$ cat src/rtl/rv64_pkg.sv
// Shared RV64I datapath types: fetch queue entry, fetch FSM states and PC helpers.
package rv64_pkg;

    localparam int XLEN = 64;
    localparam logic [31:0] NOP_INSTR = 32'h0000_0013;

    typedef struct packed {
        logic [XLEN-1:0] pc;
        logic [31:0]     instr;
        logic            misalign;
    } fetch_entry_t;

    typedef enum logic [0:0] {
        IF_RUN  = 1'b0,
        IF_TRAP = 1'b1
    } if_state_t;

    function automatic logic [XLEN-1:0] align_word(input logic [XLEN-1:0] addr);
        return addr & {{(XLEN-2){1'b1}}, 2'b00};
    endfunction

endpackage

$ cat src/rtl/ifetch_unit_sync_fifo.sv
// Generic synchronous FIFO with push/pop/clear, occupancy count and register-driven head.
module sync_fifo #(
    parameter int WIDTH = 8,
    parameter int DEPTH = 4
) (
    input  logic                     clk_i,
    input  logic                     rst_i,
    input  logic                     clear_i,
    input  logic                     push_i,
    input  logic [WIDTH-1:0]         data_i,
    input  logic                     pop_i,
    output logic [$clog2(DEPTH):0]   count_o,
    output logic [WIDTH-1:0]         head_o
);

    localparam int AW = $clog2(DEPTH);
    localparam int CW = AW + 1;

    logic [WIDTH-1:0] mem_q [DEPTH];
    logic [AW-1:0]    rd_ptr_q, rd_ptr_d;
    logic [AW-1:0]    wr_ptr_q, wr_ptr_d;
    logic [CW-1:0]    count_q, count_d;
    logic [AW-1:0]    wr_idx;
    logic             do_push, do_pop;

    // A clear may coincide with a push; the pushed word becomes the only entry.
    always_comb begin
        do_pop   = pop_i && (count_q != '0);
        do_push  = push_i && ((count_q != CW'(DEPTH)) || do_pop);
        wr_idx   = wr_ptr_q;
        rd_ptr_d = rd_ptr_q;
        wr_ptr_d = wr_ptr_q;
        count_d  = count_q;
        if (clear_i) begin
            do_push  = push_i;
            wr_idx   = '0;
            rd_ptr_d = '0;
            wr_ptr_d = push_i ? AW'(1) : '0;
            count_d  = push_i ? CW'(1) : '0;
        end else begin
            if (do_push) wr_ptr_d = wr_ptr_q + AW'(1);
            if (do_pop)  rd_ptr_d = rd_ptr_q + AW'(1);
            count_d = count_q + CW'(do_push) - CW'(do_pop);
        end
    end

    always_ff @(posedge clk_i) begin
        if (rst_i) begin
            rd_ptr_q <= '0;
            wr_ptr_q <= '0;
            count_q  <= '0;
        end else begin
            rd_ptr_q <= rd_ptr_d;
            wr_ptr_q <= wr_ptr_d;
            count_q  <= count_d;
        end
    end

    always_ff @(posedge clk_i) begin
        if (do_push) mem_q[wr_idx] <= data_i;
    end

    assign count_o = count_q;
    assign head_o  = mem_q[rd_ptr_q];

endmodule

$ cat src/rtl/ifetch_unit.sv
// RV64I fetch stage: PC, single outstanding imem request, prefetch queue to decode.
// Define IFETCH_MISALIGN_CHK_EN to trap misaligned redirect targets.
module ifetch_unit
    import rv64_pkg::*;
#(
    parameter logic [63:0] RESET_PC = 64'h0,
    parameter int          QDEPTH   = 4
) (
    input  logic        clk,
    input  logic        rst,
    output logic        imem_en,
    output logic [63:0] imem_addr,
    input  logic [31:0] imem_rdata,
    output logic        if_valid,
    output logic [31:0] if_instr,
    output logic [63:0] if_pc,
    input  logic        id_ready,
    input  logic        redir_valid,
    input  logic [63:0] redir_pc,
    output logic        if_misalign,
    output if_state_t   dbg_state_o
);

    localparam int CW = $clog2(QDEPTH) + 1;

    // Handshake: the head transfers on any cycle with if_valid & id_ready, unless a redirect flushes it.
    if_state_t    state_q, state_d;
    logic [63:0]  pc_q, pc_d;
    logic [63:0]  req_pc_q, req_pc_d;
    logic         inflight_q, inflight_d;

    logic [CW-1:0] q_count;
    logic [CW:0]   credit_used;
    logic          q_push, q_pop, q_clear;
    fetch_entry_t  push_entry, q_head;
    logic          redir_mis;

`ifdef IFETCH_MISALIGN_CHK_EN
    assign redir_mis   = redir_valid && (redir_pc[1:0] != 2'b00);
    assign if_misalign = if_valid & q_head.misalign;
`else
    assign redir_mis   = 1'b0;
    assign if_misalign = 1'b0;
`endif

    assign credit_used = {1'b0, q_count} + (CW+1)'(inflight_q);

    always_comb begin
        state_d    = state_q;
        pc_d       = pc_q;
        req_pc_d   = req_pc_q;
        inflight_d = 1'b0;
        imem_en    = 1'b0;
        q_push     = 1'b0;
        q_pop      = 1'b0;
        q_clear    = 1'b0;
        push_entry = '{pc: req_pc_q, instr: imem_rdata, misalign: 1'b0};

        if ((state_q == IF_RUN) && !rst && !redir_valid && (credit_used < (CW+1)'(QDEPTH)))
            imem_en = 1'b1;

        if (imem_en) begin
            pc_d       = pc_q + 64'd4;
            req_pc_d   = pc_q;
            inflight_d = 1'b1;
        end

        if (redir_valid) begin
            q_clear = 1'b1;
            pc_d    = align_word(redir_pc);
            if (redir_mis) begin
                state_d    = IF_TRAP;
                q_push     = 1'b1;
                push_entry = '{pc: redir_pc, instr: NOP_INSTR, misalign: 1'b1};
            end else begin
                state_d = IF_RUN;
            end
        end else begin
            // The trap marker stays at the head until a redirect replaces it.
            q_pop  = if_valid && id_ready && !q_head.misalign;
            q_push = inflight_q;
        end
    end

    always_ff @(posedge clk) begin
        if (rst) begin
            state_q    <= IF_RUN;
            pc_q       <= RESET_PC;
            req_pc_q   <= RESET_PC;
            inflight_q <= 1'b0;
        end else begin
            state_q    <= state_d;
            pc_q       <= pc_d;
            req_pc_q   <= req_pc_d;
            inflight_q <= inflight_d;
        end
    end

    sync_fifo #(
        .WIDTH ($bits(fetch_entry_t)),
        .DEPTH (QDEPTH)
    ) u_queue (
        .clk_i   (clk),
        .rst_i   (rst),
        .clear_i (q_clear),
        .push_i  (q_push),
        .data_i  (push_entry),
        .pop_i   (q_pop),
        .count_o (q_count),
        .head_o  (q_head)
    );

    assign imem_addr   = pc_q;
    assign if_valid    = (q_count != '0);
    assign if_instr    = q_head.instr;
    assign if_pc       = q_head.pc;
    assign dbg_state_o = state_q;

endmodule

$ cat config.mk
export PLATFORM = asap7
export DESIGN_NAME = ifetch_unit
export DESIGN_NICKNAME = d
export VERILOG_FILES = /design/src/rtl/rv64_pkg.sv /design/src/rtl/ifetch_unit_sync_fifo.sv /design/src/rtl/ifetch_unit.sv
export SDC_FILE = /design/constraint.sdc
export NUM_CORES = 1
export LEC_CHECK = 0
export ABC_AREA = 0
export BUFFER_PORTS_ARGS = -buffer_cell BUFx2_ASAP7_75t_R
export CORE_ASPECT_RATIO = 0.6
export CORE_MARGIN = 1
export CORE_UTILIZATION = 30
export CORNER = BC
export DETAILED_ROUTE_END_ITERATION = 7
export GPL_ROUTABILITY_DRIVEN = 0
export SLEW_MARGIN = 20
export SYNTH_ARGS = -nofsm -noshare
export SYNTH_HDL_FRONTEND = slang
export SYNTH_HIERARCHICAL = 1
export SYNTH_MINIMUM_KEEP_SIZE = 0
export SYNTH_SLANG_ARGS = --single-unit
export TNS_END_PERCENT = 30
$ cat constraint.sdc
# times in ps, capacitances in fF
create_clock -name clk -period 910 [get_ports clk]
set_clock_uncertainty 15 [all_clocks]
set_input_delay 91 -clock clk [delete_from_list [all_inputs] [get_ports clk]]
set_output_delay 91 -clock clk [all_outputs]
set_load 1 [all_outputs]
$ cat asap7_excerpts/config.mk
# Some lines of asap7/config.mk
# The design's config.mk overrides what is set with ?=.
export DONT_USE_CELLS          = *x1p*_ASAP7* *xp*_ASAP7*
export DONT_USE_CELLS          += SDF* ICG*
export PLACE_DENSITY ?= 0.60
export MIN_ROUTING_LAYER       ?= M2
export MIN_CLK_ROUTING_LAYER   ?= M4
export MAX_ROUTING_LAYER       ?= M7
$ cat asap7_excerpts/tech.lef
# Some lines of asap7/lef/asap7_tech_1x_201209.lef
LAYER M1
  TYPE ROUTING ;
  DIRECTION VERTICAL ;
  PITCH 0.036 ;
  WIDTH 0.018 ;
END M1
LAYER M2
  TYPE ROUTING ;
  DIRECTION HORIZONTAL ;
  WIDTH 0.018 ;
  PITCH 0.045 0.036 ;
END M2
LAYER M3
  TYPE ROUTING ;
  DIRECTION VERTICAL ;
  PITCH 0.036 ;
  WIDTH 0.018 ;
END M3
LAYER M4
  TYPE ROUTING ;
  DIRECTION HORIZONTAL ;
  PITCH 0.048 ;
  WIDTH 0.024 ;
END M4
LAYER M5
  TYPE ROUTING ;
  DIRECTION VERTICAL ;
  PITCH 0.048 ;
  WIDTH 0.024 ;
END M5
LAYER M6
  TYPE ROUTING ;
  DIRECTION HORIZONTAL ;
  PITCH 0.064 ;
  WIDTH 0.032 ;
END M6
LAYER M7
  TYPE ROUTING ;
  DIRECTION VERTICAL ;
  PITCH 0.064 ;
  WIDTH 0.032 ;
  TYPE ROUTING ;
  DIRECTION VERTICAL ;
END M7
# Some lines of asap7/lef/asap7sc7p5t_28_R_1x_220121a.lef
SITE asap7sc7p5t
  CLASS CORE ;
  SIZE 0.054 BY 0.270 ;
END asap7sc7p5t
$ cat asap7_excerpts/setRC.tcl
# Some lines of asap7/setRC.tcl
# kohm/um and fF/um, for estimates until the routed wires are extracted.
set_layer_rc -layer M2 -resistance 4.62311E-02 -capacitance 1.84542E-01
set_layer_rc -layer M3 -resistance 3.63251E-02 -capacitance 1.53955E-01
set_layer_rc -layer M4 -resistance 2.03083E-02 -capacitance 1.89434E-01
set_layer_rc -layer M5 -resistance 1.93005E-02 -capacitance 1.71593E-01
set_layer_rc -layer M6 -resistance 1.18619E-02 -capacitance 1.76146E-01
set_layer_rc -layer M7 -resistance 1.25311E-02 -capacitance 1.47030E-01
set_wire_rc -signal -resistance 3.23151E-02 -capacitance 1.73323E-01
set_wire_rc -clock -resistance 5.13971E-02 -capacitance 1.44549E-01
$ cat asap7_excerpts/cells.lib
/* Parts of the Liberty data used for synthesis and timing (excerpt, values as in the source). It
   holds, for a selection of cell families, the type with the most total area after synthesis of run
   1. It also covers part of the worst setup path after layout of run 1. Some of that path's arcs
   have their delay table, in full. Of an arc's conditions, only those that set its delay on the
   path are kept. Units and nominal conditions, the same in each file, are given once. Everything
   else is left out. */
/* asap7/lib/NLDM/asap7sc7p5t_AO_RVT_FF_nldm_211120.lib.gz */
library (asap7sc7p5t_AO_RVT_FF_nldm_211120) {
  delay_model : table_lookup;
  capacitive_load_unit (1,ff);
  leakage_power_unit : "1pW";
  time_unit : "1ps";
  voltage_unit : "1V";
  nom_temperature : 0;
  nom_voltage : 0.77;
  operating_conditions (PVT_0P77V_0C) {
    process : 1;
    temperature : 0;
    voltage : 0.77;
  }
  lu_table_template (delay_template_7x7_x1) {
    variable_1 : input_net_transition;
    variable_2 : total_output_net_capacitance;
  }
  cell (AO21x1_ASAP7_75t_R) {
    area : 0.08748;
    leakage_power () {
      value : 82.0151;
    }
    pin (Y) {
      direction : output;
      function : "(A1 * A2) + (B)";
      max_capacitance : 46.08;
      timing () {
        related_pin : "B";
        timing_sense : positive_unate;
        timing_type : combinational;
        when : "(!A1 * A2)";
        cell_fall (delay_template_7x7_x1) {
          index_1 ("5, 10, 20, 40, 80, 160, 320");
          index_2 ("0.72, 1.44, 2.88, 5.76, 11.52, 23.04, 46.08");
          values ( \
            "14.9859, 17.1689, 20.9613, 27.8794, 41.2786, 67.9014, 121.083", \
            "16.1007, 18.2854, 22.0666, 28.9953, 42.4014, 69.0261, 122.209", \
            "18.1893, 20.3957, 24.1997, 31.1317, 44.5267, 71.1549, 124.335", \
            "21.4145, 23.7052, 27.5874, 34.5734, 48.0512, 74.688, 127.859", \
            "26.231, 28.6314, 32.6428, 39.769, 53.2913, 80.0352, 133.199", \
            "33.7709, 36.3984, 40.5847, 47.8101, 61.3779, 88.0961, 141.433", \
            "45.2899, 48.1824, 52.787, 60.49, 74.245, 101.124, 154.347" \
          );
        }
      }
    }
    pin (A1) {
      direction : input;
      capacitance : 0.620008;
    }
    pin (A2) {
      direction : input;
      capacitance : 0.634173;
    }
    pin (B) {
      direction : input;
      capacitance : 0.634463;
    }
  }
}
/* asap7/lib/NLDM/asap7sc7p5t_INVBUF_RVT_FF_nldm_220122.lib.gz */
library (asap7sc7p5t_INVBUF_RVT_FF_nldm_211120) {
  lu_table_template (delay_template_7x7_x1) {
    variable_1 : input_net_transition;
    variable_2 : total_output_net_capacitance;
  }
  cell (BUFx6f_ASAP7_75t_R) {
    area : 0.1458;
    pin (Y) {
      direction : output;
      function : "A";
      max_capacitance : 184.32;
      timing () {
        related_pin : "A";
        timing_sense : positive_unate;
        timing_type : combinational;
        cell_fall (delay_template_7x7_x1) {
          index_1 ("5, 10, 20, 40, 80, 160, 320");
          index_2 ("2.88, 5.76, 11.52, 23.04, 46.08, 92.16, 184.32");
          values ( \
            "11.6621, 13.293, 16.0337, 20.8956, 30.1405, 48.369, 84.7359", \
            "13.3651, 14.9841, 17.745, 22.5971, 31.841, 50.0699, 86.4332", \
            "16.4406, 18.0847, 20.795, 25.6444, 34.9128, 53.1437, 89.5148", \
            "20.8547, 22.59, 25.426, 30.38, 39.6808, 57.9089, 94.2168", \
            "27.0463, 28.9333, 31.9833, 37.1106, 46.4456, 64.7215, 101.006", \
            "35.7222, 37.8226, 41.1084, 46.4533, 55.8543, 74.0139, 110.301", \
            "48.2373, 50.5824, 54.2681, 60.1279, 69.7688, 87.9994, 124.265" \
          );
        }
      }
    }
    pin (A) {
      direction : input;
      capacitance : 1.33316;
    }
  }
  cell (INVx1_ASAP7_75t_R) {
    area : 0.04374;
    leakage_power () {
      value : 32.6162;
    }
    pin (Y) {
      direction : output;
      function : "!A";
      max_capacitance : 46.08;
    }
    pin (A) {
      direction : input;
      capacitance : 0.683716;
    }
  }
}
/* asap7/lib/NLDM/asap7sc7p5t_OA_RVT_FF_nldm_211120.lib.gz */
library (asap7sc7p5t_OA_RVT_FF_nldm_211120) {
  cell (OA211x2_ASAP7_75t_R) {
    area : 0.11664;
    leakage_power () {
      value : 109.87;
    }
    pin (Y) {
      direction : output;
      function : "(A1 * B * C) + (A2 * B * C)";
      max_capacitance : 92.16;
    }
    pin (A1) {
      direction : input;
      capacitance : 0.541166;
    }
    pin (A2) {
      direction : input;
      capacitance : 0.570419;
    }
    pin (B) {
      direction : input;
      capacitance : 0.437017;
    }
    pin (C) {
      direction : input;
      capacitance : 0.447261;
    }
  }
}
/* asap7/lib/NLDM/asap7sc7p5t_SIMPLE_RVT_FF_nldm_211120.lib.gz */
library (asap7sc7p5t_SIMPLE_RVT_FF_nldm_250407) {
  cell (NOR2x1_ASAP7_75t_R) {
    area : 0.08748;
    cell_leakage_power : 45.8729;
    leakage_power () {
      value : 45.8729;
    }
    pin (Y) {
      direction : output;
      function : "(!A * !B)";
      max_capacitance : 46.08;
    }
    pin (A) {
      direction : input;
      capacitance : 1.08944;
    }
    pin (B) {
      direction : input;
      capacitance : 1.10419;
    }
  }
}
/* asap7/lib/NLDM/asap7sc7p5t_SEQ_RVT_FF_nldm_220123.lib */
library (asap7sc7p5t_SEQ_RVT_FF_nldm_220123) {
  lu_table_template (delay_template_7x7) {
    variable_1 : input_net_transition;
    variable_2 : total_output_net_capacitance;
  }
  cell (DFFHQNx1_ASAP7_75t_R) {
    area : 0.2916;
    leakage_power () {
      value : 150.698;
    }
    pin (QN) {
      direction : output;
      function : "IQN";
      max_capacitance : 46.08;
    }
    pin (CLK) {
      direction : input;
      capacitance : 0.52201;
    }
    pin (D) {
      direction : input;
      capacitance : 0.62135;
    }
    ff (IQN,IQNN) {
      clocked_on : "CLK";
      next_state : "!D";
    }
  }
  cell (DFFHQNx3_ASAP7_75t_R) {
    area : 0.32076;
    pin (QN) {
      direction : output;
      function : "IQN";
      max_capacitance : 92.16;
      timing () {
        related_pin : "CLK";
        timing_sense : non_unate;
        timing_type : rising_edge;
        cell_fall (delay_template_7x7) {
          index_1 ("5, 10, 20, 40, 80, 160, 320");
          index_2 ("1.44, 2.88, 5.76, 11.52, 23.04, 46.08, 92.16");
          values ( \
            "45.9296, 49.1891, 54.5272, 62.8761, 75.4784, 96.2935, 133.719", \
            "47.4838, 50.7415, 56.0784, 64.429, 77.0307, 97.8487, 135.27", \
            "50.23, 53.4892, 58.8273, 67.1793, 79.7628, 100.596, 138.019", \
            "54.1743, 57.4321, 62.7642, 71.1176, 83.7123, 104.538, 141.963", \
            "59.3626, 62.6283, 67.9626, 76.3194, 88.9156, 109.748, 147.173", \
            "65.972, 69.2251, 74.5585, 82.9067, 95.5127, 116.288, 153.735", \
            "74.0759, 77.332, 82.6652, 91.0135, 103.606, 124.422, 161.846" \
          );
        }
      }
    }
    pin (CLK) {
      direction : input;
      capacitance : 0.522174;
    }
    pin (D) {
      direction : input;
      capacitance : 0.621641;
    }
    ff (IQN,IQNN) {
      clocked_on : "CLK";
      next_state : "!D";
    }
  }
}
# ---- Word-level counts from Yosys, hierarchy flattened
# Memories as Yosys holds them, arrays and structs flattened. A register that Yosys moved wholly into a read port is not among the register bits.
# Index checks and enable logic that the tools add are counted.
dict set report totals {
  register_bits 136
  latch_bits 0
  rom_bits 0
  n_memories 1
  mem_bits_rw 384
  inputBits 100
  out_inout_bits 164
}
dict set report op_classes {
  add_sub_neg 6
  shift 0
  n_mul 0
  eq_ne 1
  muxes 18
  magnitude_cmp 1
  n_div 0
  bitwise_logic 0
  reduce_logical 15
}
# name words word_bits read_ports rd_clocked_by_memory_dff wr line_no
set mem_list {}
lappend mem_list {u_queue.mem_q 4 96 1 1 1 ifetch_unit_sync_fifo.sv:19} ;# logic [WIDTH-1:0] mem_q [DEPTH];
# cell n
set ops {}
lappend ops {{64-bit two-way mux} 2}
lappend ops {{64-bit by 3-bit adder with 64-bit output (second input constant)} 1}
lappend ops {{1-bit two-way mux} 10}
lappend ops {{2-bit two-way mux} 5}
lappend ops {{1-bit logical AND} 6}
lappend ops {{2-bit by 1-bit adder with 2-bit output (second input constant)} 2}
lappend ops {{3-bit by 1-bit adder with 4-bit output} 1}
lappend ops {{4-bit by 3-bit < comparator with 1-bit output (second input constant)} 1}
lappend ops {{2-bit nonzero test} 2}
lappend ops {{2-bit OR reduction} 2}
lappend ops {{3-bit by 1-bit adder with 3-bit output} 1}
lappend ops {{3-bit two-way mux} 1}
lappend ops {{3-bit inequality test (second input constant)} 1}
lappend ops {{3-bit nonzero test} 1}
lappend ops {{3-bit by 1-bit subtractor with 3-bit output} 1}
lappend ops {{1-bit zero test} 2}
lappend ops {{1-bit zero test (first input constant)} 1}
lappend ops {{1-bit logical OR} 1}

# ---- Depth between registers and ports, before layout
# Gate-level depths: netlist of run 1.
dict set report logic_depth {
  ltp_word 10
  depth_mapped 15
  depth_no_buf 9
}

# ---- Hierarchy
# The synthesis of run 1 kept the hierarchy.
# module instances cells_each area_each_um2
set by_module_without_submodules {}
lappend by_module_without_submodules {sync_fifo 1 2082 261.594}
lappend by_module_without_submodules {ifetch_unit 1 873 102.497}

# ---- Worst setup path after synthesis of run 1
# No wires, ideal clock.
dict set report synth_path {
  kind {input to output}
  from {input rst}
  to {output imem_en}
  n_path_buf 5
  setup_slack_ps 556.9
  required_time_ps 804.0
  stages 8
  arrival_time_ps 247.1
  path_cell_list {BUFx2 OR3x1 AO21x1 BUFx3 INVx2 BUFx3 BUFx2 BUFx2}
}
dict set report synth_via {
  elab_chain_cells 4
}
# element line_no
set synth_lines {}
lappend synth_lines {{start: declaration} ifetch_unit.sv:10} ;# input logic rst,
lappend synth_lines {{1-bit zero test} ifetch_unit.sv:59} ;# if ((state_q == IF_RUN) && !rst && !redir_valid && (credit_used < (CW+1)'(QDEPTH)))
lappend synth_lines {{1-bit logical AND (2 in a row)} ifetch_unit.sv:59}
lappend synth_lines {{1-bit two-way mux} ifetch_unit.sv:59}
lappend synth_lines {{end: declaration} ifetch_unit.sv:11} ;# output logic imem_en,
# Every way passes these cells.

# ---- Use of the excerpt's cells after synthesis of run 1
# cell n area_um2
set synth_cells_by_type {}
lappend synth_cells_by_type {DFFHQNx1 522 152.215}
lappend synth_cells_by_type {AO21x1 598 52.313}
lappend synth_cells_by_type {NOR2x1 347 30.356}
lappend synth_cells_by_type {OA211x2 166 19.362}
lappend synth_cells_by_type {INVx1 345 15.090}
lappend synth_cells_by_type {BUFx6f 15 2.187}
lappend synth_cells_by_type {{other types (32)} 962 92.568}
lappend synth_cells_by_type {{all cells} 2955 364.092}

# ---- Worst setup path after layout of run 1, arc by arc
# With extracted wires. A load is pins plus wire; the timer also models wire resistance, so a delay can differ from the table's value at that load.
dict set report layout_path_start {
  kind {register to output}
  launch_clock_arrival_ps 64.4
}
# cell pins edge_in_out wire_delay_in_ps input_transition_ps fanout load_fF arc_delay_ps
set layout_path_arcs {}
lappend layout_path_arcs {DFFHQNx3 {CLK -> QN} {rise -> fall} 0.0 13.8 63 66.28 104.0}
lappend layout_path_arcs {BUFx6f {A -> Y} {fall -> fall} 4.5 142.9 63 64.83 46.4}
lappend layout_path_arcs {BUFx16f {A -> Y} {fall -> fall} 26.1 105.4 70 69.25 36.1}
lappend layout_path_arcs {OA211x2 {A2 -> Y} {fall -> fall} 57.8 183.2 1 0.83 54.1}
lappend layout_path_arcs {AO21x1 {B -> Y} {fall -> fall} 0.1 13.5 1 1.13 18.0}
lappend layout_path_arcs {BUFx2 {A -> Y} {fall -> fall} 0.2 11.3 1 1.22 15.1}
dict set report layout_path_end {
  arrival_time_ps 426.8
  required_time_ps 804.0
  setup_slack_ps 377.2
}

==> key figures, run 1 <==
STA
  • F_max: 1877 MHz
  • Slew Viols, Final: 0
  • Hold Fails Final Rpt: 0
  • RSZ-0062 raised after global routing: no
  • Setup ws final: 377.2 ps
  • Slew HR: 26.41%
  • Final period utilization: approximately three fifths
  • Setup violators final: 0
  • Period minus WS final: 532.8 ps
  • Post-route setup TNS: 0 ps
  • Worst slew pin tran: 235.5 ps
  • Final Hold Slack: 11.07 ps

Floorplanning
  • Initial core utilization: roughly 30%
  • Die area: around 0.0014 mm^2
  • Rows: 99
  • Core Box Area: 0.001201 mm^2
  • Die W: 46.97 um
  • Num ports: 264
  • Die Span Y: roughly 29 um

Run status
  • Outcome: finished, final reports clean

Clocking
  • Hold_buf cts: 0
  • Clock Latency Late Sink: 77 ps
  • Root Driver: BUFx16f
  • Num CTS Buffers: 27
  • Post-CTS resize count: 0
  • Setup bufs post-CTS: 0
  • CTS tree: done
  • CTS max path bufs: 3
  • Clk pin slew, worst setup/hold paths: 17 ps
  • H-Tree Depth: 1
  • Clock tree sinks: 522

Synth
  • Syn Inst Count: around 3k
  • Synth Cell Area: around 360 um^2
  • Seq/Total Area, Yosys: 41.81%
  • Seq cells post-synth: between 500 and 600
  • Ys Warns: 33
  • Post-synth cell types: 38
  • Post-synth ARST share: 0%
  • Post-synthesis area per instance: between 0.1 and 0.15 um^2
  • Primary FF master, synth: DFFHQNx1

Detailed routing
  • Routed length on M2: between 4000 and 5000 um
  • Wire per inst: roughly 2.7 um
  • First-pass DRT Iterations: 4
  • Vias: 25.79k
  • Initial DRC Count: about 600
  • Post-DR vias/cell: 7.816
  • ANT nets after route: 0
  • Final wirelength: around 9000 um
  • DRC viols: 0
  • M3 WL: between 4000 and 5000 um
  • M4 Wirelength: roughly 660 um

Power
  • Leakage: about 0.25 uW
  • Pwr/cell area: ~5600 mW/mm^2
  • VDD IR max: 2047 uV

Place
  • Detailed Place HPWL: between 5000 and 6000 um
  • Port bufs: 257
  • Worst slack, placed: 377.6 ps

Critical path
  • Max FO, Critical Path: 70
  • Reg2Reg Depth: 9
  • Worst path depth: 5
  • Delay-heaviest family, CP: flip-flops
  • Crit-path max cell delay: roughly 100 ps
  • R2r setup slk: about 380 ps
  • CP Buf/Inv Count: 3
  • Type of origin of the critical path: flip-flop
  • R2r endpoint: u_queue/mem_q[0][41]
  • Critical Path End Type: primary output
  • Worst path arrival time: between 400 and 500 ps
  • CP Cell Sequence: BUFx6f, BUFx16f, OA211x2, AO21x1, BUFx2
  • CP required: roughly 800 ps
  • Critical path class: reg -> out
  • Critical path's slowest cell: DFFHQNx3

Hold path
  • Hold Path Depth: 3
  • Hold_sp: redir_pc[2]
  • Worst Hold Class: in -> reg
  • Worst Hold End: imem_addr[2]

Final layout
  • Fraction of layout cells with a size suffix above 1: 24.77%
  • Diode count: 0
  • Area growth syn-to-layout: 7.008%
  • # nets final: between 3k and 4k

Global route
  • Largest net degree at the start of global routing: approximately 130
  • First-pass GRT wire length: 13270 um
  • Global route overflow: 0
  • Number of global-route vias before repair: 22.61k
  • Gr usage total: a little under 8%

Run
  • Number of max-cap violations: 0
==> synthesized netlist by cell type, types with 7 or more instances <==
cell | n | area, um^2
AO21x1 | 598 | 52.31
DFFHQNx1 | 522 | 152.2
NOR2x1 | 347 | 30.36
INVx1 | 345 | 15.09
BUFx2 | 201 | 14.65
OA21x2 | 177 | 18.06
NAND2x1 | 166 | 14.52
OA211x2 | 166 | 19.36
AOI21x1 | 116 | 13.53
OR3x1 | 48 | 4.199
OR4x1 | 46 | 4.695
AO32x1 | 37 | 4.316
BUFx3 | 30 | 2.624
AND2x2 | 26 | 2.274
AO21x2 | 19 | 1.939
OR2x2 | 16 | 1.400
BUFx6f | 15 | 2.187
OR5x1 | 15 | 1.750
AND3x1 | 9 | 0.7873
OAI21x1 | 8 | 0.9331
AND4x1 | 7 | 0.7144
==> layout by cell type, fill, tap and decap left out, types with 37 or more instances in the layout <==
cell type and instances:
AOI21x1 116, BUFx2 258, DFFHQNx1 519, OA21x2 177, OR3x1 48, AO32x1 37, OA211x2 166, INVx1 343
OR4x1 46, NOR2x1 347, NAND2x1 166, AO21x1 597
==> report_power, final <==
group / internal, uW / total (uW) / switching [uW] / leakage (uW)
clock network: 465 / 791 / 327 / 0.0151
registers: 994 / 1060 / 64.7 / 0.0753
logic: 184 / 329 / 146 / 0.156
==> cell families after synthesis <==
logic type	count (synthesis)	share of synthesized area [%]
other	1	0.01201
XOR/XNOR	6	0.2643
AO/OA/AOI/OAI	1139	31.13
AND/OR/NAND/NOR	691	17.15
buffers and inverters	596	9.635
flip-flops	522	41.81
==> flip-flops by register name, summed over array words and instances, names as in the netlist, named ones only <==
| name | count |
|---|---|
| imem_addr | 62 |
| u_queue/rd_ptr_q | 2 |
| u_queue/wr_ptr_q | 2 |
| inflight_q | 1 |
| req_pc_q | 62 |
| u_queue/mem_q | 388 |
| u_queue/count_o | 3 |
==> cell type report <==
type	count	area (um^2)
fillers	5591	811.3
multi-input cells	1836	176.8
flip-flops and latches	522	152.3
repair buffers	283	22.00
inverters	346	15.21
clock buffers	38	13.81
well taps	248	7.232
clock inverters	11	1.604
tie cells	16	0.6998
==> worst max-delay path by stage <==
stage,from,end,slack (ps)
final,flip-flop,if_instr[5],377
after global routing,flip-flop,u_queue/mem_q[0][51],347
after CTS,flip-flop,u_queue/mem_q[0][41],382
after detailed placement,flip-flop,u_queue/mem_q[0][28],378
after global placement,flip-flop,u_queue/mem_q[0][28],380
after floorplan,rst,imem_en,557
==> worst register-to-register path, stage by stage, from the launching register on <==
cell	delay [ps]
DFFHQNx3	104
OA211x2	59
AO21x1	17
INVx1	6
AND4x1	39
OR2x6	30
OA211x2	60
NOR2x2	80
BUFx6f	52
AO21x1	67
==> metal layers <==
metal | up-vias | GRT usage, % | part of all wire (%)
M1 | 10040 | - | -
M2 | 14190 | 20.03 | 45
M3 | 1280 | 14.59 | 44
M4 | 286 | 1.587 | 7.3
M5 | 0 | 1.414 | 3.3
M6 | 0 | 0 | 0
M7 | - | 0 | 0
==> stage by stage <==
step | cell area, um^2 | cells | utilization, % | total power (uW)
finish | 389.6 | 3300 | 32.44 | 2179
global route | 389.6 | 3300 | 32.44 | 2235
CTS | 389.0 | 3298 | 32.39 | 2192
global placement | 373.6 | 3249 | 31.11 | 1418
floorplan | 364.7 | 2970 | - | 1341
detailed placement | 373.6 | 3249 | 31.11 | 1420
No activity file was read; power rests on OpenSTA's default activity.
==> run 2: changes to the inputs <==
- clock period: 910 -> 430 ps (I/O delays scaled with it)
==> run 2 against run 1 <==
Core utilization increased by 2.0 points. Register-to-register slack worse by 300 ps. Design area up 6.1%. Sequential cell count unchanged. Routed wire length rose by 1.2%. Total power grew 120%. Sequential power up 110%. Sequential share of layout area is 2.3 points lower. Die area did not move. Combinational power increased by 130%. Non-clock buffer count grew 308. Via count rose by 4.7%. Critical endpoint is now if_pc[1].
==> key figures, run 2 (synthesized netlist as in run 1, its figures left out) <==
Final layout
  • Commonest cells after routing, fill and taps aside: 597 x AO21x1, 543 x BUFx2, 519 x DFFHQNx1 (was 597 x AO21x1, 519 x DFFHQNx1, 347 x NOR2x1)
  • Most flop-heavy register: u_queue/mem_q (unchanged)
  • Largest register FFs: 388 (unchanged)
  • Diode count: 0 (unchanged)
  • Most common cell after layout, fill and taps aside: AO21x1 (unchanged)
  • Fraction of layout cells with a size suffix above 1: 31.65% (was 24.77%)
  • Area growth syn-to-layout: 13.57% (was 7.008%)
  • FILL cells: 5598 (was 5591)
  • # nets final: 3439 (was 3132)

STA
  • Slew HR: 2.860% (was 26.41%)
  • Setup ws final: 14.81 ps (was 377.2 ps)
  • Period minus WS final: 415.2 ps
  • Hold Fails Final Rpt: 0 (unchanged)
  • Worst slew pin tran: 310.8 ps (was 235.5 ps)
  • RSZ-0062 raised after global routing: no (unchanged)
  • Final period utilization: 96.56%
  • Slew Viols, Final: 0 (unchanged)
  • Post-route setup TNS: 0 ps (unchanged)
  • F_max: 2409 MHz
  • Setup violators final: 0 (unchanged)

Critical path
  • Worst path arrival time: 357 ps (was 427 ps)
  • CP required: 372 ps (was 804 ps)
  • CP Cell Sequence: BUFx6f, OA211x2, AO21x1, BUFx2 (was BUFx6f, BUFx16f, OA211x2, AO21x1, BUFx2)
  • Type of origin of the critical path: flip-flop (unchanged)
  • R2r setup slk: 74 ps (was 377 ps)
  • Reg2Reg Depth: 11 (was 9)
  • Max FO, Critical Path: 90 (was 70)
  • CP Buf/Inv Count: 2 (was 3)
  • Delay-heaviest family, CP: compound AO/OA/AOI/OAI gates (was flip-flops)
  • Crit-path max cell delay: 67 ps (was 104 ps)
  • Critical path class: reg -> out (unchanged)
  • Critical path's slowest cell: OA211x2 (was DFFHQNx3)
  • Critical Path End Type: primary output (unchanged)
  • R2r endpoint: u_queue/mem_q[3][22] (was u_queue/mem_q[0][41])

Power
  • Pwr/cell area: 11390 mW/mm^2 (was 5592 mW/mm^2)
  • VDD IR max: 5133 uV (was 2047 uV)
  • Leakage: 0.2647 uW (was 0.2465 uW)

Detailed routing
  • Initial DRC Count: 612 (was 597)
  • Wire per inst: 2.532 um (was 2.735 um)
  • DRC viols: 0 (unchanged)
  • First-pass DRT Iterations: 6 (was 4)
  • Final wirelength: 9133 um (was 9026 um)
  • Post-DR vias/cell: 7.490 (was 7.816)
  • Vias: 27.02k (was 25.79k)
  • ANT nets after route: 0 (unchanged)

Place
  • Port bufs: 257 (unchanged)
  • Worst slack, placed: 73.05 ps (was 377.6 ps)
  • Detailed Place HPWL: 5782 um (was 5786 um)

Global route
  • Number of global-route vias before repair: 23.85k (was 22.61k)
  • Largest net degree at the start of global routing: 117 (was 133)
  • Global route overflow: 0 (unchanged)
  • First-pass GRT wire length: 13480 um (was 13270 um)
  • Gr usage total: 7.803% (was 7.712%)

Clocking
  • H-Tree Depth: 1 (unchanged)
  • CTS max path bufs: 3 (unchanged)
  • Post-CTS resize count: 0 (unchanged)
  • Num CTS Buffers: 26 (was 27)
  • Root Driver: BUFx16f (unchanged)
  • CTS tree: done (unchanged)
  • Clk pin slew, worst setup/hold paths: 21 ps (was 17 ps)
  • Clock Latency Late Sink: 71 ps (was 77 ps)
  • Clock tree sinks: 522 (unchanged)

Hold path
  • Hold_sp: redir_pc[25] (was redir_pc[2])
  • Worst Hold End: imem_addr[25] (was imem_addr[2])
  • Hold Path Depth: 5 (was 3)
  • Worst Hold Class: in -> reg (unchanged)

Floorplanning
  • Die W: 46.97 um (unchanged)
  • Core Box Area: 0.001201 mm^2 (unchanged)
  • Die Span Y: 28.98 um (unchanged)
  • Num ports: 264 (unchanged)
  • Die area: 0.001361 mm^2 (unchanged)
  • Rows: 99 (unchanged)
  • Initial core utilization: 30.32% (unchanged)

Run status
  • Outcome: finished, final reports clean (unchanged)

Run
  • Number of max-cap violations: 0 (unchanged)
## run 2: changes by cell type in the layout (fill, tap and decap cells not counted), sizes merged
cell     change
INV          -4
BUF        +312
CKINVDC      -1
## run 2: worst min-delay path, stage by stage
cell,delay (ps)
BUFx2,11
BUFx2,12
BUFx2,12
AO21x1,13
OA21x2,16
## run 2: layout make-up
cell class | instances | area [um^2] | share of cell area [%]
Multi-Input combinational cell | 1836 | 176.8 | 42.75
Sequential cell | 522 | 152.3 | 36.83
Timing Repair Buffer | 591 | 45.69 | 11.05
Inverter | 346 | 15.21 | 3.678
Clock buffer | 42 | 14.83 | 3.586
Tap cell | 248 | 7.232 | 1.749
Clock inverter | 6 | 0.7873 | 0.1904
Tie cell | 16 | 0.6998 | 0.1692
## run 2: routing by layer
layer	wire length, um	GRT usage (%)	up-vias
M7	0	0	-
M6	0	0	0
M1	-	-	10650
M5	301	1.491	2
M4	746	1.662	278
M3	4121	15.02	1442
M2	3963	19.86	14640
## run 2: report_power, final
part           internal (uW)  total (uW)  switching (uW)
combinational            434         758             323
clock                   1040        1710             674
sequential              2100        2240             136
total                   3570        4710            1130
## run 2: per-stage QoR
stage | area (um^2) | hold slack [ps] | utilization [%] | cells | power (uW)
finish | 413.5 | 7.210 | 34.43 | 3607 | 4708
global route | 413.5 | 4.040 | 34.43 | 3607 | 4829
CTS | 413.2 | 0.08210 | 34.41 | 3606 | 4741
detailed placement | 376.9 | 25.55 | 31.39 | 3275 | 3006
global placement | 376.9 | 25.57 | 31.39 | 3275 | 3003
floorplan | 364.7 | 23.26 | - | 2970 | 2837
## run 2: worst max path at each step
stage	to	from	cells after the start
after global placement	u_queue/mem_q[0][86]	redir_valid	9
after floorplan	u_queue/mem_q[1][88]	flip-flop	15
after detailed placement	u_queue/mem_q[0][86]	redir_valid	9
final	if_pc[1]	flip-flop	4
after CTS	if_pc[46]	flip-flop	5
after global routing	if_pc[46]	flip-flop	5
## run 2: timing repair
action | 4_1_cts | 5_1_grt
hold endpoints to repair | 191 | 0
setup buffers | 0 | 0
hold buffers | 283 | 0
==> run 3: changes to the inputs <==
- CORE_UTILIZATION: 30 -> 43
- PLACE_DENSITY: unset -> 0.65
==> run 3 against run 2 <==
The flow now finishes with violations (setup timing). Register-to-register slack worse by 56 ps. Routed wire length is 1.1% lower. Sequential cell count stayed put. Maximum frequency is 3.8% lower. Critical path depth is 1 higher. Via count is 3.7% higher. Hold slack worse by 1.4 ps. Clock-buffer cell count is 1 lower. Worst setup slack worse by 16 ps. First-iteration DRC count is 0.16% lower. Sequential share of layout area hardly changed.
==> key figures, run 3 (synthesized netlist as in run 1, its figures left out) <==
Detailed routing
  • Initial DRC Count: 611 (was 612)
  • Vias: 28.02k (was 27.02k)
  • DRC viols: 0 (unchanged)
  • ANT nets after route: 0 (unchanged)
  • Final wirelength: 9036 um (was 9133 um)
  • Wire per inst: 2.495 um (was 2.532 um)
  • First-pass DRT Iterations: 6 (unchanged)
  • Post-DR vias/cell: 7.735 (was 7.490)

Global route
  • Global route overflow: 0 (unchanged)
  • Number of global-route vias before repair: 25.88k (was 23.85k)
  • Largest net degree at the start of global routing: 137 (was 117)
  • First-pass GRT wire length: 13700 um (was 13480 um)
  • Gr usage total: 10.76% (was 7.803%)

Clocking
  • Clock Latency Late Sink: 80 ps (was 71 ps)
  • H-Tree Depth: 1 (unchanged)
  • Clock tree sinks: 522 (unchanged)
  • Num CTS Buffers: 26 (unchanged)
  • CTS max path bufs: 3 (unchanged)
  • Root Driver: BUFx8 (was BUFx16f)
  • CTS tree: done (unchanged)
  • Clk pin slew, worst setup/hold paths: 15 ps (was 21 ps)
  • Post-CTS resize count: 0 (unchanged)

Place
  • Worst slack, placed: 38.52 ps (was 73.05 ps)
  • Detailed Place HPWL: 5648 um (was 5782 um)
  • Port bufs: 257 (unchanged)
  • Cell Area, Placed: 375.3 um^2 (was 376.9 um^2)

Final layout
  • # nets final: 3494 (was 3439)
  • Commonest cells after routing, fill and taps aside: 597 x AO21x1, 595 x BUFx2, 519 x DFFHQNx1 (was 597 x AO21x1, 543 x BUFx2, 519 x DFFHQNx1)
  • Final instance area: 413.2 um^2 (was 413.5 um^2)
  • Area growth syn-to-layout: 13.49% (was 13.57%)
  • Most flop-heavy register: u_queue/mem_q (unchanged)
  • Largest register FFs: 388 (unchanged)
  • Most common cell after layout, fill and taps aside: AO21x1 (unchanged)
  • FILL cells: 4180 (was 5598)
  • Fraction of layout cells with a size suffix above 1: 32.75% (was 31.65%)
  • Finished Core Util: 49.13% (was 34.43%)
  • Diode count: 0 (unchanged)

Run
  • Number of max-cap violations: 0 (unchanged)

Floorplanning
  • Die area: 971.0 um^2 (was 0.001361 mm^2)
  • Die Span Y: 24.54 um (was 28.98 um)
  • Num ports: 264 (unchanged)
  • Initial core utilization: 43.29% (was 30.32%)
  • Die W: 39.57 um (was 46.97 um)
  • Rows: 83 (was 99)
  • Core Box Area: 841.0 um^2 (was 0.001201 mm^2)

Critical path
  • Worst path arrival time: 373 ps (was 357 ps)
  • Crit-path max cell delay: 68 ps (was 67 ps)
  • CP Cell Sequence: BUFx6f, BUFx16f, OA211x2, AO21x1, BUFx2 (was BUFx6f, OA211x2, AO21x1, BUFx2)
  • Critical path class: reg -> out (unchanged)
  • Critical Path End Type: primary output (unchanged)
  • Critical path's slowest cell: DFFHQNx3 (was OA211x2)
  • CP required: 372 ps (about the same)
  • Max FO, Critical Path: 69 (was 90)
  • Type of origin of the critical path: flip-flop (unchanged)

Run status
  • Outcome: finished with violations (was finished, final reports clean)
  • Failing checks: setup timing

STA
  • Setup ws final: -1.459 ps (was 14.81 ps)
  • Slew Viols, Final: 0 (unchanged)
  • Slew HR: 12.00% (was 2.860%)
  • Setup violators final: 3 (was 0)
  • Period minus WS final: 431.5 ps (was 415.2 ps)
  • F_max: 2318 MHz (was 2409 MHz)
  • Final period utilization: 100.3% (was 96.56%)
  • Hold Fails Final Rpt: 0 (unchanged)
  • Worst slew pin tran: 281.6 ps (was 310.8 ps)
  • RSZ-0062 raised after global routing: no (unchanged)

Hold path
  • Worst Hold Class: in -> reg (unchanged)
  • Hold_sp: imem_rdata[9] (was redir_pc[25])

Power
  • Leakage: 0.2628 uW (was 0.2647 uW)
  • VDD IR max: 7551 uV (was 5133 uV)
  • Pwr/cell area: 10830 mW/mm^2 (was 11390 mW/mm^2)
[run 3: what timing repair did]
action,CTS,global route
endpoints found under the setup margin,0,9
hold buffers,334,2
hold endpoints to repair,193,4
setup buffers,0,1
[run 3: power by group]
| part | switching [uW] | internal (uW) |
|---|---|---|
| combinational | 332 | 444 |
| sequential | 139 | 2100 |
| clock | 676 | 782 |
[run 3: critical path, delay by kind of cell (launching register included)]
kind,cells,cell delay (ps)
buf+inv,3,88
compound gates,2,62
flops,1,68
[run 3: final cells by class]
| class | instances | area (um^2) | area share, % |
|---|---|---|---|
| clock buffer | 41 | 11.63 | 2.816 |
| clock inverter | 7 | 1.283 | 0.3105 |
| inverter | 346 | 15.21 | 3.680 |
| multi-input combinational | 1836 | 176.8 | 42.78 |
| sequential | 522 | 152.3 | 36.85 |
| tap | 208 | 6.065 | 1.468 |
| tie | 16 | 0.6998 | 0.1694 |
| timing repair buffer | 646 | 49.27 | 11.92 |
[run 3: worst paths after layout]
kind                            depth (start not counted)  slack (ps)              endpoint
worst min-delay path                                    5           6  u_queue/mem_q[1][10]
worst min register to register                          1          26          req_pc_q[11]
worst max register to register                         12          18  u_queue/mem_q[1][32]
worst max-delay path                                    5          -1             if_pc[57]
[run 3: through the flow]
step	TNS, ps	power, uW	std cells	hold slack, ps
6_report	-2.479	4475	3622	5.760
5_1_grt	0	4576	3622	0.4678
4_1_cts	0	4484	3618	0.01022
3_5_place_dp	0	3005	3236	26.41
3_3_place_gp	0	2992	3236	25.97
2_1_floorplan	0	2837	2970	23.26
[run 3: per-layer routing]
layer / up-vias / GRT usage, % / wire, um
M7: - / 0 / 0
M6: 0 / 0 / 0
M5: 0 / 2.086 / 299
M4: 285 / 2.813 / 978
M3: 1827 / 21.05 / 4169
M2: 15140 / 26.55 / 3589
M1: 10760 / - / -
